### src/rtl/alu_seq_pkg.sv
// Shared types and constants for the ALU command sequencer: state encoding,
// command/response framing and the status-byte layout.
package alu_seq_pkg;

    typedef enum logic [2:0] {
        IDLE,
        FETCH,
        CAPTURE,
        ISSUE,
        WAIT_ALU,
        RSP
    } seq_state_e;

    localparam int CMD_BYTES = 5;
    localparam int RSP_BYTES = 3;

    localparam int STAT_OVF = 7;
    localparam int STAT_TMO = 6;

    localparam logic [15:0] TIMEOUT_RESULT = 16'hFFFF;

    function automatic logic [7:0] status_byte(input logic ovf, input logic tmo);
        logic [7:0] s;
        s           = '0;
        s[STAT_OVF] = ovf;
        s[STAT_TMO] = tmo;
        return s;
    endfunction

endpackage

### src/rtl/alu_cmd_sequencer_if.sv
// Bus bundle between the sequencer and its surroundings: command FIFO reader,
// ALU request/result and response FIFO writer.
interface alu_cmd_sequencer_if;

    logic        cmd_rd_en;
    logic [7:0]  cmd_data;
    logic        cmd_empty;

    logic [15:0] alu_operand_a;
    logic [15:0] alu_operand_b;
    logic [2:0]  alu_op;
    logic        alu_valid_in;
    logic [15:0] alu_result;
    logic        alu_valid_out;
    logic        alu_overflow;

    logic        rsp_wr_en;
    logic [7:0]  rsp_data;
    logic        rsp_full;

    modport master (
        output cmd_rd_en,
        input  cmd_data,
        input  cmd_empty,
        output alu_operand_a,
        output alu_operand_b,
        output alu_op,
        output alu_valid_in,
        input  alu_result,
        input  alu_valid_out,
        input  alu_overflow,
        output rsp_wr_en,
        output rsp_data,
        input  rsp_full
    );

    modport slave (
        input  cmd_rd_en,
        output cmd_data,
        output cmd_empty,
        input  alu_operand_a,
        input  alu_operand_b,
        input  alu_op,
        input  alu_valid_in,
        output alu_result,
        output alu_valid_out,
        output alu_overflow,
        input  rsp_wr_en,
        input  rsp_data,
        output rsp_full
    );

endinterface

### src/rtl/alu_seq_timeout_cnt.sv
// Clearable up-counter that saturates at TIMEOUT_CYCLES-1; tc_o flags the last
// cycle of the allowed wait window.
module alu_seq_timeout_cnt #(
    parameter int TIMEOUT_CYCLES = 64
) (
    input  logic clk,
    input  logic rst_n,
    input  logic clr_i,
    input  logic en_i,
    output logic tc_o
);

    localparam int W = (TIMEOUT_CYCLES > 2) ? $clog2(TIMEOUT_CYCLES) : 1;
    localparam logic [W-1:0] LAST = W'(TIMEOUT_CYCLES - 1);

    logic [W-1:0] cnt_q, cnt_d;

    always_comb begin
        cnt_d = cnt_q;
        if (clr_i) begin
            cnt_d = '0;
        end else if (en_i && (cnt_q != LAST)) begin
            cnt_d = cnt_q + W'(1);
        end
    end

    always_ff @(posedge clk or negedge rst_n) begin
        if (!rst_n) begin
            cnt_q <= '0;
        end else begin
            cnt_q <= cnt_d;
        end
    end

    assign tc_o = (cnt_q == LAST);

endmodule

### src/rtl/alu_cmd_sequencer.sv
// Pops 5-byte commands from a byte FIFO, runs one ALU operation per command and
// pushes a 3-byte status/result response, with a bounded wait on the ALU.
module alu_cmd_sequencer
    import alu_seq_pkg::*;
#(
    parameter int TIMEOUT_CYCLES = 64,
    parameter int CNT_W          = 16
) (
    input  logic                 clk,
    input  logic                 rst_n,
    input  logic                 enable,
    input  logic                 err_clr,
    alu_cmd_sequencer_if.master  bus,
    output logic                 busy,
    output logic                 timeout_err,
    output logic [CNT_W-1:0]     cmd_count
);

    localparam logic [2:0] LAST_CMD_IDX = 3'(CMD_BYTES - 1);
    localparam logic [2:0] LAST_RSP_IDX = 3'(RSP_BYTES - 1);

    seq_state_e       state_q, state_d;
    logic [2:0]       idx_q, idx_d;
    logic [2:0]       op_q, op_d;
    logic [15:0]      a_q, a_d;
    logic [15:0]      b_q, b_d;
    logic [15:0]      res_q, res_d;
    logic             ovf_q, ovf_d;
    logic             tmo_q, tmo_d;
    logic             terr_q, terr_d;
    logic [CNT_W-1:0] cnt_q, cnt_d;
    logic             tmo_clr, tmo_en, tmo_tc;

    alu_seq_timeout_cnt #(
        .TIMEOUT_CYCLES(TIMEOUT_CYCLES)
    ) u_timeout (
        .clk   (clk),
        .rst_n (rst_n),
        .clr_i (tmo_clr),
        .en_i  (tmo_en),
        .tc_o  (tmo_tc)
    );

    // idx_q walks command bytes in CAPTURE and response bytes in RSP; it is 0 between the two.
    always_comb begin
        state_d           = state_q;
        idx_d             = idx_q;
        op_d              = op_q;
        a_d               = a_q;
        b_d               = b_q;
        res_d             = res_q;
        ovf_d             = ovf_q;
        tmo_d             = tmo_q;
        terr_d            = terr_q & ~err_clr;
        cnt_d             = cnt_q;
        tmo_clr           = 1'b0;
        tmo_en            = 1'b0;
        bus.cmd_rd_en     = 1'b0;
        bus.alu_valid_in  = 1'b0;
        bus.rsp_wr_en     = 1'b0;
        bus.rsp_data      = '0;

        case (state_q)
            IDLE: begin
                if (enable && !bus.cmd_empty) begin
                    state_d = FETCH;
                end
            end
            FETCH: begin
                if (!bus.cmd_empty) begin
                    bus.cmd_rd_en = 1'b1;
                    state_d       = CAPTURE;
                end
            end
            CAPTURE: begin
                case (idx_q)
                    3'd0:    op_d       = bus.cmd_data[2:0];
                    3'd1:    a_d[15:8]  = bus.cmd_data;
                    3'd2:    a_d[7:0]   = bus.cmd_data;
                    3'd3:    b_d[15:8]  = bus.cmd_data;
                    default: b_d[7:0]   = bus.cmd_data;
                endcase
                if (idx_q == LAST_CMD_IDX) begin
                    idx_d   = '0;
                    state_d = ISSUE;
                end else begin
                    idx_d   = idx_q + 3'd1;
                    state_d = FETCH;
                end
            end
            ISSUE: begin
                bus.alu_valid_in = 1'b1;
                tmo_clr          = 1'b1;
                state_d          = WAIT_ALU;
            end
            WAIT_ALU: begin
                tmo_en = 1'b1;
                if (bus.alu_valid_out) begin
                    res_d   = bus.alu_result;
                    ovf_d   = bus.alu_overflow;
                    tmo_d   = 1'b0;
                    state_d = RSP;
                end else if (tmo_tc) begin
                    res_d   = TIMEOUT_RESULT;
                    ovf_d   = 1'b0;
                    tmo_d   = 1'b1;
                    terr_d  = 1'b1;
                    state_d = RSP;
                end
            end
            RSP: begin
                case (idx_q)
                    3'd0:    bus.rsp_data = status_byte(ovf_q, tmo_q);
                    3'd1:    bus.rsp_data = res_q[15:8];
                    default: bus.rsp_data = res_q[7:0];
                endcase
                if (!bus.rsp_full) begin
                    bus.rsp_wr_en = 1'b1;
                    if (idx_q == LAST_RSP_IDX) begin
                        idx_d   = '0;
                        cnt_d   = cnt_q + CNT_W'(1);
                        state_d = IDLE;
                    end else begin
                        idx_d = idx_q + 3'd1;
                    end
                end
            end
            default: state_d = IDLE;
        endcase
    end

    always_ff @(posedge clk or negedge rst_n) begin
        if (!rst_n) begin
            state_q <= IDLE;
            idx_q   <= '0;
            op_q    <= '0;
            a_q     <= '0;
            b_q     <= '0;
            res_q   <= '0;
            ovf_q   <= 1'b0;
            tmo_q   <= 1'b0;
            terr_q  <= 1'b0;
            cnt_q   <= '0;
        end else begin
            state_q <= state_d;
            idx_q   <= idx_d;
            op_q    <= op_d;
            a_q     <= a_d;
            b_q     <= b_d;
            res_q   <= res_d;
            ovf_q   <= ovf_d;
            tmo_q   <= tmo_d;
            terr_q  <= terr_d;
            cnt_q   <= cnt_d;
        end
    end

    assign bus.alu_operand_a = a_q;
    assign bus.alu_operand_b = b_q;
    assign bus.alu_op        = op_q;
    assign busy              = (state_q != IDLE);
    assign timeout_err       = terr_q;
    assign cmd_count         = cnt_q;

endmodule
### src/flat_wrapper.sv
// flat-port wrapper written by rule: the top's interface ports become plain ports
module alu_cmd_sequencer_flat import alu_seq_pkg::*;
#(
    parameter int TIMEOUT_CYCLES = 64,
    parameter int CNT_W          = 16
)
  (clk, rst_n, enable, err_clr, busy, timeout_err, cmd_count, bus_cmd_rd_en, bus_cmd_data, bus_cmd_empty, bus_alu_operand_a, bus_alu_operand_b, bus_alu_op, bus_alu_valid_in, bus_alu_result, bus_alu_valid_out, bus_alu_overflow, bus_rsp_wr_en, bus_rsp_data, bus_rsp_full);
  alu_cmd_sequencer_if bus_i ();
  input  logic clk;
  input  logic rst_n;
  input  logic enable;
  input  logic err_clr;
  output logic busy;
  output logic timeout_err;
  output logic [CNT_W-1:0] cmd_count;
  output wire logic [$bits(bus_i.cmd_rd_en)-1:0] bus_cmd_rd_en;
  input wire logic [$bits(bus_i.cmd_data)-1:0] bus_cmd_data;
  input wire logic [$bits(bus_i.cmd_empty)-1:0] bus_cmd_empty;
  output wire logic [$bits(bus_i.alu_operand_a)-1:0] bus_alu_operand_a;
  output wire logic [$bits(bus_i.alu_operand_b)-1:0] bus_alu_operand_b;
  output wire logic [$bits(bus_i.alu_op)-1:0] bus_alu_op;
  output wire logic [$bits(bus_i.alu_valid_in)-1:0] bus_alu_valid_in;
  input wire logic [$bits(bus_i.alu_result)-1:0] bus_alu_result;
  input wire logic [$bits(bus_i.alu_valid_out)-1:0] bus_alu_valid_out;
  input wire logic [$bits(bus_i.alu_overflow)-1:0] bus_alu_overflow;
  output wire logic [$bits(bus_i.rsp_wr_en)-1:0] bus_rsp_wr_en;
  output wire logic [$bits(bus_i.rsp_data)-1:0] bus_rsp_data;
  input wire logic [$bits(bus_i.rsp_full)-1:0] bus_rsp_full;
  assign bus_cmd_rd_en = bus_i.cmd_rd_en;
  assign bus_i.cmd_data = bus_cmd_data;
  assign bus_i.cmd_empty = bus_cmd_empty;
  assign bus_alu_operand_a = bus_i.alu_operand_a;
  assign bus_alu_operand_b = bus_i.alu_operand_b;
  assign bus_alu_op = bus_i.alu_op;
  assign bus_alu_valid_in = bus_i.alu_valid_in;
  assign bus_i.alu_result = bus_alu_result;
  assign bus_i.alu_valid_out = bus_alu_valid_out;
  assign bus_i.alu_overflow = bus_alu_overflow;
  assign bus_rsp_wr_en = bus_i.rsp_wr_en;
  assign bus_rsp_data = bus_i.rsp_data;
  assign bus_i.rsp_full = bus_rsp_full;
  alu_cmd_sequencer #(.TIMEOUT_CYCLES(TIMEOUT_CYCLES), .CNT_W(CNT_W)) u_core (.clk(clk), .rst_n(rst_n), .enable(enable), .err_clr(err_clr), .bus(bus_i), .busy(busy), .timeout_err(timeout_err), .cmd_count(cmd_count));
endmodule
### config.mk
export PLATFORM = ihp-sg13g2
export DESIGN_NAME = alu_cmd_sequencer_flat
export DESIGN_NICKNAME = d
export VERILOG_FILES = /design/src/rtl/alu_seq_pkg.sv /design/src/rtl/alu_cmd_sequencer_if.sv /design/src/rtl/alu_seq_timeout_cnt.sv /design/src/rtl/alu_cmd_sequencer.sv /design/src/flat_wrapper.sv
export SDC_FILE = /design/constraint.sdc
export NUM_CORES = 1
export LEC_CHECK = 0
export BUFFER_PORTS_ARGS = -buffer_cell sg13g2_buf_4
export CAP_MARGIN = 20
export CORE_MARGIN = 22
export CORE_UTILIZATION = 50
export DETAILED_ROUTE_END_ITERATION = 7
export PLACE_DENSITY = 0.84
export REMOVE_ABC_BUFFERS = 1
export SKIP_CTS_REPAIR_TIMING = 1
export SYNTH_ARGS = -nofsm -noshare
export SYNTH_HDL_FRONTEND = slang
export SYNTH_SLANG_ARGS = --single-unit
### constraint.sdc
create_clock -name clk -period 1.2 [get_ports clk]
set_input_delay 0.12 -clock clk [delete_from_list [all_inputs] [get_ports clk]]
set_output_delay 0.12 -clock clk [all_outputs]
set_load 0.03 [all_outputs]
== Word level (Yosys, flattened, before mapping) ==
Index checks and enable logic that the tools add are counted.

* Register bits after elaboration: 82
* Input port bits: 32
* Output and inout bits: 64
* Logic and storage cells: 86

* Add/sub/neg operators: 3
* Equal/unequal tests: 16
* Mux-type cells: 31
* Bitwise gates (word level): 4
* Reductions and logical operators: 19

{| class="wikitable"
|+ Operators by type and width
! operator !! count
|-
| 16-bit 2-to-1 mux || 2
|-
| 3-bit 2-to-1 mux || 9
|-
| 3-bit one-hot mux with 6 select lines || 1
|-
| 16-bit by 1-bit adder with 16-bit output, second input constant || 1
|-
| 8-bit one-hot mux with 2 select lines || 1
|-
| 2-bit AND reduction || 7
|-
| 1-bit 2-to-1 mux || 13
|-
| 3-bit by 2-bit equality test with 1-bit output, second input constant || 4
|-
| 6-bit 2-to-1 mux || 2
|-
| 3-bit equality test, second input constant || 3
|-
| 8-bit 2-to-1 mux || 1
|-
| 6-bit by 1-bit adder with 6-bit output, second input constant || 1
|-
| 3-bit by 1-bit equality test with 1-bit output, second input constant || 2
|-
| 6-bit equality test, second input constant || 1
|-
| 3-bit logical NOT || 2
|-
| 6-bit inequality test, second input constant || 1
|-
| 3-bit one-hot mux with 2 select lines || 1
|-
| 2-bit nonzero test || 3
|-
| 5-bit AND reduction || 1
|-
| 2-bit by 1-bit inequality test with 1-bit output, second input constant || 2
|-
| 2-bit inequality test, second input constant || 2
|-
| 4-bit OR reduction || 1
|-
| 3-bit by 1-bit adder with 3-bit output, second input constant || 1
|-
| 3-bit by 2-bit inequality test with 1-bit output, second input constant || 1
|-
| 7 further kinds || 10
|}

== Logic depth before layout (Yosys ltp) ==
Gate-level depths: netlist of run 1.

* Word-level depth: 5
* Depth in mapped cells: 7
* Gate-level depth less buffers: 4

== By module ==
From an unflattened synthesis of run 1, not the netlist that was laid out.

* Cells, all modules: 339
* Area, all modules: 6767.6 µm²

{| class="wikitable"
|+ Modules (own cells, without submodules)
! module !! times used !! cells an instance !! area each (µm²) !! seq. area each (µm²)
|-
| alu_cmd_sequencer || 1 || 308 || 6234.2 || 3723.1
|-
| alu_seq_timeout_cnt || 1 || 31 || 533.4 || 293.9
|}

== Worst setup path before layout of run 1 ==
No wires, ideal clock.

* Path kind: flip-flop to flip-flop
* From: register u_core.cnt_q[5], in the netlist u_core.cmd_count[5]
* To: register u_core.cnt_q[13], in the netlist u_core.cmd_count[13]
* Setup time: 0.127 ns
* Arrival: 1.037 ns
* Required time: 1.073 ns
* Slack: 0.036 ns
* Cell stages (with the launch flop): 5
* Path buffers: 0
* Period minus slack after synthesis: 1.164 ns
* Cells stage by stage: dfrbpq_1 > and4_1 > nand4_1 > nor4_1 > xor2_1

* Word-level cells in the longest chain between the ends: 1

{| class="wikitable"
|+ RTL lines
! element !! RTL line !! source
|-
| start: declaration || alu_cmd_sequencer.sv:31 || <nowiki>logic [CNT_W-1:0] cnt_q, cnt_d;</nowiki>
|-
| start signal: assignment || alu_cmd_sequencer.sv:154 || <nowiki>cnt_q <= cnt_d;</nowiki>
|-
| 16-bit by 1-bit adder with 16-bit output || alu_cmd_sequencer.sv:121 || <nowiki>cnt_d = cnt_q + CNT_W'(1);</nowiki>
|}

Every way passes these cells.
A chain may end at the register's enable or synchronous reset.

== Final worst setup path of run 1 ==
* From: register u_core.state_q[1]
* To: output bus_rsp_data[7]

* Word-level cells in the longest chain between the ends: 2

{| class="wikitable"
|+ RTL lines
! element !! RTL line !! source
|-
| start: declaration || alu_cmd_sequencer.sv:22 || <nowiki>seq_state_e state_q, state_d;</nowiki>
|-
| start signal: assignment || alu_cmd_sequencer.sv:145 || <nowiki>state_q <= state_d;</nowiki>
|-
| 3-bit equality test || alu_cmd_sequencer.sv:63 || <nowiki>case (state_q)</nowiki>
|-
| 8-bit 2-to-1 mux || alu_cmd_sequencer.sv:63 ||
|-
| end: declaration || flat_wrapper.sv:27 || <nowiki>output wire logic [$bits(bus_i.rsp_data)-1:0] bus_rsp_data;</nowiki>
|}

Every way passes these cells.

==> results of run 1 <==
==> cells in the mapped netlist, drive strengths merged (2+ instances only) <==
| master | number | area share, % |
|---|---|---|
| a21o | 3 | 0.56 |
| a21oi | 12 | 1.6 |
| a221oi | 2 | 0.43 |
| a22oi | 18 | 2.9 |
| and2 | 5 | 0.67 |
| and3 | 4 | 0.75 |
| and4 | 2 | 0.43 |
| buf | 13 | 1.7 |
| dfrbpq | 82 | 59 |
| inv | 44 | 3.5 |
| mux2 | 40 | 11 |
| nand2 | 17 | 1.9 |
| nand2b | 6 | 0.88 |
| nand3 | 16 | 2.1 |
| nand3b | 2 | 0.37 |
| nand4 | 9 | 1.4 |
| nor2 | 18 | 2.0 |
| nor2b | 6 | 0.85 |
| nor3 | 13 | 2.1 |
| nor4 | 6 | 1.1 |
| o21ai | 9 | 1.2 |
| xnor2 | 7 | 1.5 |
| xor2 | 9 | 1.9 |
==> critical path, stage by stage, from the launching register on <==
cell and delay (ns):
dfrbpq_2 0.20, nand3b_1 0.14, buf_2 0.13, buf_8 0.10, nor3_2 0.11, buf_8 0.11
==> stage by stage <==
| stage | hold slack [ns] | cell area (sq um) | setup slack (ns) | util [%] |
|---|---|---|---|---|
| floorplan | 0.201 | 6680 | -0.154 | - |
| global placement | 0.274 | 8480 | 0.0391 | 64.3 |
| detailed placement | 0.277 | 8480 | 0.0152 | 64.3 |
| CTS | -0.0640 | 8940 | -0.283 | 67.9 |
| global route | 0.100 | 9890 | -0.140 | 75.1 |
| finish | 0.110 | 9890 | -0.0557 | 75.1 |
==> registers in the layout, indices dropped and copies added (netlist names), 3 cells and up <==
name                      count
u_core.bus.alu_op             3
u_core.u_timeout.cnt_q        6
u_core.res_q                 16
u_core.bus.alu_operand_b     16
u_core.state_q                3
u_core.cmd_count             16
u_core.idx_q                  3
u_core.bus.alu_operand_a     16
==> layer usage <==
metal	part of all wire [%]	vias up	GRT usage, %	wire (microns)
Metal5	0.064	-	0	10
Metal4	2.6	2	0	415
Metal3	44	98	12.2	6860
Metal2	53	1537	18.3	8380
Metal1	-	1681	-	-
==> cells by family (layout without fill, tap and decap cells) <==
| group | Yosys count | count (layout) | share of synthesized area, % |
|---|---|---|---|
| AND/OR/NAND/NOR | 106 | 106 | 14.9 |
| flip-flops | 82 | 82 | 59.1 |
| buffers and inverters | 57 | 276 | 5.26 |
| AO/OA/AOI/OAI | 44 | 44 | 6.66 |
| multiplexers | 40 | 40 | 10.7 |
| XOR/XNOR | 16 | 16 | 3.42 |
==> layout make-up <==
cell class / count / area, sq um
clock buffers: 17 / 392
clock inverters: 14 / 76.2
fillers: 511 / 3280
repair buffers: 201 / 2640
inverters: 44 / 245
flip-flops and latches: 82 / 4030
multi-input cells: 206 / 2510
==> how the worst max path moves through the flow <==
stage	startpoint	endpoint	slack (ns)	cells after the start
2_1_floorplan	u_core.state_q[0]$_DFFE_PN0P_	u_core.cmd_count[8]$_DFFE_PN0P_	-0.15	4
3_3_place_gp	u_core.u_timeout.cnt_q[0]$_DFFE_PN0P_	u_core.res_q[8]$_DFFE_PN0P_	0.04	5
3_5_place_dp	u_core.state_q[2]$_DFFE_PN0P_	u_core.cmd_count[15]$_DFFE_PN0P_	0.02	5
4_1_cts	u_core.state_q[1]$_DFFE_PN0P_	bus_rsp_data[7]	-0.28	5
5_1_grt	u_core.state_q[1]$_DFFE_PN0P_	bus_rsp_data[7]	-0.14	5
6_report	u_core.state_q[1]$_DFFE_PN0P_	bus_rsp_data[7]	-0.06	5
==> power by group through the flow <==
stage / Sequential, mW / Combinational, mW / Clock (mW)
2_1_floorplan: 5.77 / 1.11 / 0
3_3_place_gp: 5.36 / 2.78 / 0
3_5_place_dp: 5.39 / 2.85 / 0
4_1_cts: 5.36 / 2.87 / 1.78
5_1_grt: 5.44 / 3.57 / 1.91
6_report: 5.36 / 3.38 / 1.77
==> impl_metrics.csv, run 1 <==
group,metric,value,unit
run_status,status,"finished with violations",
run_status,violations,"fanout limit, setup timing",
timing,drv_fanout,1,
pwr,total_power,10.5,mW
critical_path,regToRegSetupSlack,0.03,ns
hold_path,whs_path_depth,4,
timing,finalMaxSlewViolations,0,
critical_path,cp_max_fo,7,
placed_design,dp_hpwl,10900,microns
pwr,power.switching,2.87,mW
critical_path,cp_data_arrival_time,1.14,ns
die,io_pins,96,
grt,grt_max_degree,17,
layout,syn2layout_area_growth,45.5,%
grt,grt_first_pass_wirelength,21500,microns
critical_path,critPathKind,"flip-flop to output port",
hold_path,hold_start,"bus_rsp_full",
flow_run,drv_cap,0,
grt,grt_pass1_vias,3156,
timing,setup_ws,-0.0557,ns
die,die_x,161,microns
hold_path,hold_end,"u_core.cmd_count[0]$_DFFE_PN0P_",
detailed_routing,drtAntennaViolNets,0,
pwr,clockPowerShare,16.9,%
cts,cts-htree-levels,4,
grt,grt_use_total,7.46,%
die,rows,30,
layout,final_cells,564,
pwr,p_comb_share,32.1,%
layout,final_common_cell,"buf_4",
layout,antennaDiodeCount,0,
placed_design,io_buffer_count,95,
cts,cts_tree,"built",
cts,cts_max_path_buffers,2,
pwr,ir_drop,12.1,mV
detailed_routing,wire_per_inst,27.8,microns
synthesis,synth-seq-cells,82,
synthesis,yosysUniqueCellTypes,34,
critical_path,crit_required,1.08,ns
die,start_util,51.6,%
detailed_routing,num_vias,3318,
synthesis,netlist_area,6800,sq um
pwr,seqPwrFrac,51.0,%
cts,cts_inserted_buffers,17,
cts,cts_num_sinks,82,
timing,fmax,796,MHz
synthesis,synthFlopType,"dfrbpq_1",
critical_path,rr_startpoint,"u_core.state_q[1]$_DFFE_PN0P_",
timing,finalSetupViolCount,10,
synthesis,netlist_instances,345,
detailed_routing,via_per_inst,5.88,
timing,tightest_slew,0.261,ns
die,coreArea,13200,sq um
timing,setup_tns,-0.189,ns
cts,insertion_delay,0.34,ns
cts,clk_pin_slew,0.04,ns
pwr,sw_frac_of_total,27.3,%
timing,finalCriticalPeriod,1.26,ns
detailed_routing,drc,0,
cts,ctsRootBufferMaster,"buf_4",
die,die_y,161,microns
timing,slew-limit-headroom,89.6,%
critical_path,r2r-end,"u_core.cmd_count[8]$_DFFE_PN0P_",
layout,layout_common_cells,"90 x buf_4, 76 x dfrbpq_1, 57 x buf_1",
placed_design,gp_congestion,0.574,
synthesis,avgSynthCellArea,19.7,sq um
detailed_routing,drt-pass1-iter-count,4,
layout,drive_gt1_share,29.6,%
timing,hold_viol_final,0,
die,dieArea,25800,sq um
timing,clock_skew,0.00323,ns
synthesis,synth_warnings,1,
critical_path,end_kind,"output port",
grt,grt_antenna_before_repair,0,
pwr,p_int,7.64,mW
timing,finalCritPeriodShare,105,%
die,n_tap_cell,0,
synthesis,ys_seq_area_share,59.1,%
critical_path,cp-start-kind,"flip-flop",
timing,rsz0062_at_grt,"yes",
pwr,powerDensity,1060,nW/um^2
grt,grt_overflow,0,
layout,fin_nets,584,
pwr,leakage,304,nW
hold_path,hold_class,"input port to flip-flop",
critical_path,r2r_cells,6,
detailed_routing,first_iter_violations,211,
detailed_routing,wl,15700,microns
placed_design,post-place-cells,479,
Power figures use the tool's default switching activity.
==> run 2: changes to the inputs <==
Settings changed: ABC_AREA set to 1.
==> impl_metrics.csv, run 2 <==
group,metric,value,unit
run_status,status,"finished with violations",
run_status,violations,"fanout limit, setup timing",
cts,cts_tree,"built",
die,die_x,158,microns
critical_path,critPathKind,"flip-flop to output port",
cts,cts_max_path_buffers,2,
critical_path,cp_common_cell,"buf_8",
synthesis,avgSynthCellArea,17.2,sq um
synthesis,synthSimpleGateAreaFrac,15.5,%
timing,finalCritPeriodShare,112,%
synthesis,netlist_instances,377,
die,io_pins,96,
synthesis,ys_seq_area_share,62.0,%
hold_path,hold_end,"u_core.timeout_err$_DFF_PN0_",
pwr,ir_drop,17.8,mV
detailed_routing,drt-pass1-iter-count,4,
placed_design,io_buffer_count,95,
timing,drv_fanout,1,
critical_path,regToRegSetupSlack,-0.09,ns
die,rows,29,
cts,cts_inserted_buffers,17,
layout,utilization,75.7,%
grt,metal2_usage,19.0,%
cts,cts_num_sinks,82,
hold_path,whs_path_depth,4,
pwr,leakage,276,nW
synthesis,synth_top_area_cell,"dfrbpq_1",
critical_path,cp_cell_sequence,"inv_4, buf_8, nand2_2, nor2_2, buf_8, a22oi_1, nor2_1, buf_4",
grt,gr-usage-metal3,12.4,%
synthesis,synth_most_common_cell,"dfrbpq_1",
grt,grt_util_metal4,0,%
layout,layout_common_cells,"95 x buf_4, 76 x dfrbpq_1, 72 x inv_1",
layout,syn2layout_area_growth,45.5,%
critical_path,cp_max_fo,8,
critical_path,r2r-end,"u_core.cmd_count[10]$_DFFE_PN0P_",
die,n_tap_cell,0,
placed_design,dp_hpwl,10700,microns
synthesis,synth-seq-cells,82,
synthesis,synth_compound_area_share,12.7,%
synthesis,ys_top_cells_by_count,"82 x dfrbpq_1, 61 x inv_1, 61 x nand2_1",
timing,hold_viol_final,0,
synthesis,synth_xor_area_share,3.14,%
grt,grt_antenna_before_repair,0,
cts,clk_pin_slew,0.04,ns
layout,final_common_cell,"buf_4",
timing,slew-limit-headroom,91.0,%
timing,finalMaxSlewViolations,0,
timing,finalCriticalPeriod,1.34,ns
timing,setup_ws,-0.144,ns
synthesis,yosys.area.top_type_share,62.0,%
synthesis,synthFlopType,"dfrbpq_1",
synthesis,synth_warnings,1,
cts,ctsRootBufferMaster,"buf_4",
critical_path,end_kind,"output port",
critical_path,path_delay_family,"buffers and inverters",
grt,grt-busiest-layer,"Metal2",
critical_path,cp_data_arrival_time,1.22,ns
die,coreArea,12500,sq um
grt,grt_first_pass_wirelength,21100,microns
timing,setup_tns,-0.901,ns
die,die_y,158,microns
hold_path,hold_class,"input port to flip-flop",
critical_path,cp_slowest_cell,"dfrbpq_2",
grt,grt_max_degree,17,
layout,fin_nets,618,
die,start_util,52.0,%
critical_path,cp-start-kind,"flip-flop",
flow_run,drv_cap,0,
placed_design,gp_congestion,0.539,
critical_path,r2r_cells,11,
timing,finalSetupViolCount,10,
synthesis,netlist_top_cells_area,"dfrbpq_1 62%, nand2_1 6.8%, o21ai_1 6.4%",
detailed_routing,drc,0,
detailed_routing,drtAntennaViolNets,0,
grt,grt_overflow,0,
hold_path,hold_start,"bus_alu_valid_out",
synthesis,synth_comb_area_leader,"simple AND/OR/NAND/NOR gates",
synthesis,netlist_area,6480,sq um
critical_path,rr_startpoint,"u_core.state_q[1]$_DFFE_PN0P_",
timing,tightest_slew,0.226,ns
grt,grt_use_total,7.68,%
timing,clock_skew,0.00501,ns
die,dieArea,24900,sq um
layout,antennaDiodeCount,0,
timing,fmax,744,MHz
detailed_routing,via_per_inst,5.53,
critical_path,path_buf_inv,4,
critical_path,crit_required,1.08,ns
detailed_routing,wl,15200,microns
pwr,powerDensity,1120,nW/um^2
timing,rsz0062_at_grt,"yes",
critical_path,max_stage_delay,0.20,ns
detailed_routing,wire_per_inst,25.5,microns
grt,grt_pass1_vias,3253,
cts,cts-htree-levels,4,
synthesis,yosysUniqueCellTypes,25,
detailed_routing,num_vias,3304,
layout,drive_gt1_share,29.1,%
cts,insertion_delay,0.34,ns
detailed_routing,first_iter_violations,167,
synthesis,synth.area.mux_share,0,%
[run 2: cell types whose count changed after synthesis, sizes merged, moves of 5 or more]
cell	delta
a22oi	+8
mux2	-40
nand4	-5
xnor2	+5
o21ai	+37
nor4	-5
xor2	-7
nand3	-6
nand2b	-5
nand2	+48
inv	+21
[run 2: worst min-delay path: cells and delay by family]
kind | cells | cell delay, ns
buf+inv | 1 | 0.07
compound gates | 1 | 0.04
simple gates | 2 | 0.09
[run 2: cell families (layout without fill, tap and decap cells)]
kind of cell | after synthesis | count (layout)
DFF | 82 | 82
AOI/OAI and AO/OA | 85 | 85
buffers and inverters | 74 | 295
xor gates and xnor gates | 14 | 14
and+or+nand+nor | 122 | 122
[run 2: through the flow]
stage	total power, mW	cells	area [sq um]	setup slack [ns]	hold slack, ns
after floorplan	6.88	368	6410	-0.387	0.201
after global placement	8.24	517	8210	0.0111	0.274
after detailed placement	8.36	517	8210	-0.0566	0.276
after CTS	10.2	548	8680	-0.325	-0.0772
after global routing	11.0	598	9430	-0.239	0.000614
final	10.5	598	9430	-0.144	0.0173
[run 2: layout make-up]
class                           count  area, sq um
Clock buffer                       17          392
Clock inverter                     14         76.2
Fill cell                         508         3040
Inverter                           65          385
Multi-Input combinational cell    221         2110
Sequential cell                    82         4030
Timing Repair Buffer              199         2440
[run 2: how the worst max path moves through the flow]
stage | start | cells past startpoint | slack (ns) | endpoint
6_report | u_core.idx_q[2]$_DFFE_PN0P_ | 8 | -0.14 | bus_rsp_data[3]
5_1_grt | u_core.idx_q[2]$_DFFE_PN0P_ | 8 | -0.24 | bus_rsp_data[3]
4_1_cts | u_core.idx_q[2]$_DFFE_PN0P_ | 8 | -0.33 | bus_rsp_data[7]
3_5_place_dp | u_core.state_q[1]$_DFFE_PN0P_ | 11 | -0.06 | u_core.cmd_count[10]$_DFFE_PN0P_
3_3_place_gp | u_core.state_q[2]$_DFFE_PN0P_ | 7 | 0.01 | u_core.bus.alu_operand_b[13]$_DFFE_PN0P_
2_1_floorplan | u_core.state_q[2]$_DFFE_PN0P_ | 10 | -0.39 | u_core.cmd_count[10]$_DFFE_PN0P_
[run 2: routing by layer]
layer / vias up / wire [microns]
Metal5: - / 23
Metal4: 4 / 496
Metal3: 82 / 6450
Metal2: 1494 / 8270
Metal1: 1724 / -
[run 2: power by group]
part,switching (mW),internal (mW)
Sequential,0.376,4.96
Clock,0.742,1.04
Combinational,1.97,1.46
Total,3.08,7.46
==> run 3: changes to the inputs <==
Clock period 1.2 ns to 1.4 ns, I/O delays scaled along.
==> impl_metrics.csv, run 3 (synthesized netlist as in run 2, its figures left out) <==
group,metric,value,unit
run_status,status,"finished with violations",
run_status,violations,"fanout limit",
timing,fmax,745,MHz
detailed_routing,metal3_length,6210,microns
layout,utilization,71.8,%
timing,rsz0062_at_grt,"yes",
detailed_routing,wl,14100,microns
die,start_util,52.0,%
cts,cts-htree-levels,4,
placed_design,gp_congestion,0.534,
placed_design,dpl_cell_area,8070,sq um
grt,grt_pass1_vias,3105,
layout,drive_gt1_share,25.4,%
cts,cts_num_sinks,82,
hold_path,hold_class,"input port to flip-flop",
pwr,powerDensity,973,nW/um^2
timing,finalMaxSlewViolations,0,
flow_run,drv_cap,0,
detailed_routing,first_iter_violations,168,
layout,stdcell_area,8950,sq um
hold_path,hold_start,"bus_alu_overflow",
grt,grt_overflow,0,
layout,fin_nets,578,
placed_design,dp_hpwl,10700,microns
pwr,leakage,295,nW
timing,clock_skew,0.00603,ns
critical_path,cp-start-kind,"flip-flop",
cts,ctsRootBufferMaster,"buf_4",
die,dieArea,24900,sq um
grt,grt_max_degree,17,
cts,cts_max_path_buffers,2,
grt,grt_use_total,7.52,%
placed_design,post-place-cells,501,
cts,cts_tree,"built",
detailed_routing,drt-pass1-iter-count,4,
die,die_y,158,microns
detailed_routing,via_per_inst,5.74,
timing,finalCritPeriodShare,95.9,%
die,io_pins,96,
cts,insertion_delay,0.34,ns
timing,setup_ws,0.0572,ns
critical_path,rr_startpoint,"u_core.cmd_count[0]$_DFFE_PN0P_",
critical_path,end_kind,"flip-flop",
die,die_x,158,microns
die,coreArea,12500,sq um
hold_path,whs_path_depth,3,
cts,cts_inserted_buffers,17,
layout,final_common_cell,"buf_4",
pwr,ir_drop,14.5,mV
cts,clk_pin_slew,0.03,ns
hold_path,hold_end,"u_core.ovf_q$_DFFE_PN0P_",
layout,syn2layout_area_growth,38.0,%
grt,grt_antenna_before_repair,0,
critical_path,critPathKind,"flip-flop to flip-flop",
timing,slew-limit-headroom,89.8,%
placed_design,post-place-ws,0.0889,ns
detailed_routing,wl_metal2,7710,microns
die,n_tap_cell,0,
detailed_routing,num_vias,3205,
detailed_routing,wire_per_inst,25.4,microns
layout,layout_common_cells,"97 x buf_4, 76 x dfrbpq_1, 74 x inv_1",
detailed_routing,drtAntennaViolNets,0,
timing,setup_tns,0,ns
critical_path,regToRegSetupSlack,0.06,ns
critical_path,crit_required,1.61,ns
timing,hold_viol_final,0,
critical_path,r2r-end,"u_core.cmd_count[14]$_DFFE_PN0P_",
timing,drv_fanout,1,
critical_path,cp_data_arrival_time,1.55,ns
detailed_routing,wl_metal4,234,microns
timing,tightest_slew,0.255,ns
timing,finalCriticalPeriod,1.34,ns
critical_path,cp_max_fo,5,
detailed_routing,drc,0,
layout,final_cells,558,
die,rows,29,
timing,finalSetupViolCount,0,
placed_design,io_buffer_count,95,
grt,grt_first_pass_wirelength,20900,microns
layout,antennaDiodeCount,0,
critical_path,r2r_cells,9,
-- run 3: cell type report --
| type | count | area [sq um] |
|---|---|---|
| Sequential cell | 82 | 4030 |
| Fill cell | 551 | 3520 |
| Multi-Input combinational cell | 221 | 2060 |
| Timing Repair Buffer | 159 | 2030 |
| Clock buffer | 17 | 392 |
| Inverter | 65 | 363 |
| Clock inverter | 14 | 76.2 |
-- run 3: worst max-delay path by stage --
stage / depth (start not counted) / slack (ns) / from / endpoint
after floorplan: 10 / -0.19 / u_core.state_q[2]$_DFFE_PN0P_ / u_core.cmd_count[10]$_DFFE_PN0P_
after global placement: 10 / 0.14 / u_core.state_q[2]$_DFFE_PN0P_ / u_core.cmd_count[10]$_DFFE_PN0P_
after detailed placement: 9 / 0.09 / u_core.cmd_count[0]$_DFFE_PN0P_ / u_core.cmd_count[14]$_DFFE_PN0P_
after CTS: 7 / -0.12 / u_core.idx_q[1]$_DFFE_PN0P_ / bus_rsp_data[7]
after global routing: 9 / -0.06 / u_core.cmd_count[0]$_DFFE_PN0P_ / u_core.cmd_count[14]$_DFFE_PN0P_
final: 9 / 0.06 / u_core.cmd_count[0]$_DFFE_PN0P_ / u_core.cmd_count[14]$_DFFE_PN0P_
-- run 3: worst max-delay path, stage by stage, from the launching register on --
cell	delay, ns
dfrbpq_2	0.23
nand3_1	0.14
nor3_2	0.11
nand4_1	0.13
nor3_2	0.16
nand3_1	0.15
nor2b_1	0.11
nand2_1	0.07
nand2_1	0.05
nand2_1	0.07
-- run 3: layer usage --
layer,GRT usage [%],share of wire [%]
Metal4,0,1.7
Metal5,0,0
Metal2,19.1,54
Metal3,11.9,44
-- run 3: where the power goes --
part / internal, mW / switching [mW] / total, mW
Combinational: 1.09 / 1.50 / 2.59
Sequential: 4.25 / 0.361 / 4.62
Clock: 0.891 / 0.614 / 1.51
-- run 3: stage by stage --
| stage | hold slack, ns | power, mW |
|---|---|---|
| after detailed placement | 0.282 | 7.12 |
| after CTS | -0.0511 | 8.64 |
| after floorplan | 0.221 | 5.90 |
| after global routing | 0.0166 | 9.09 |
| after global placement | 0.278 | 6.99 |
| final | 0.0334 | 8.71 |
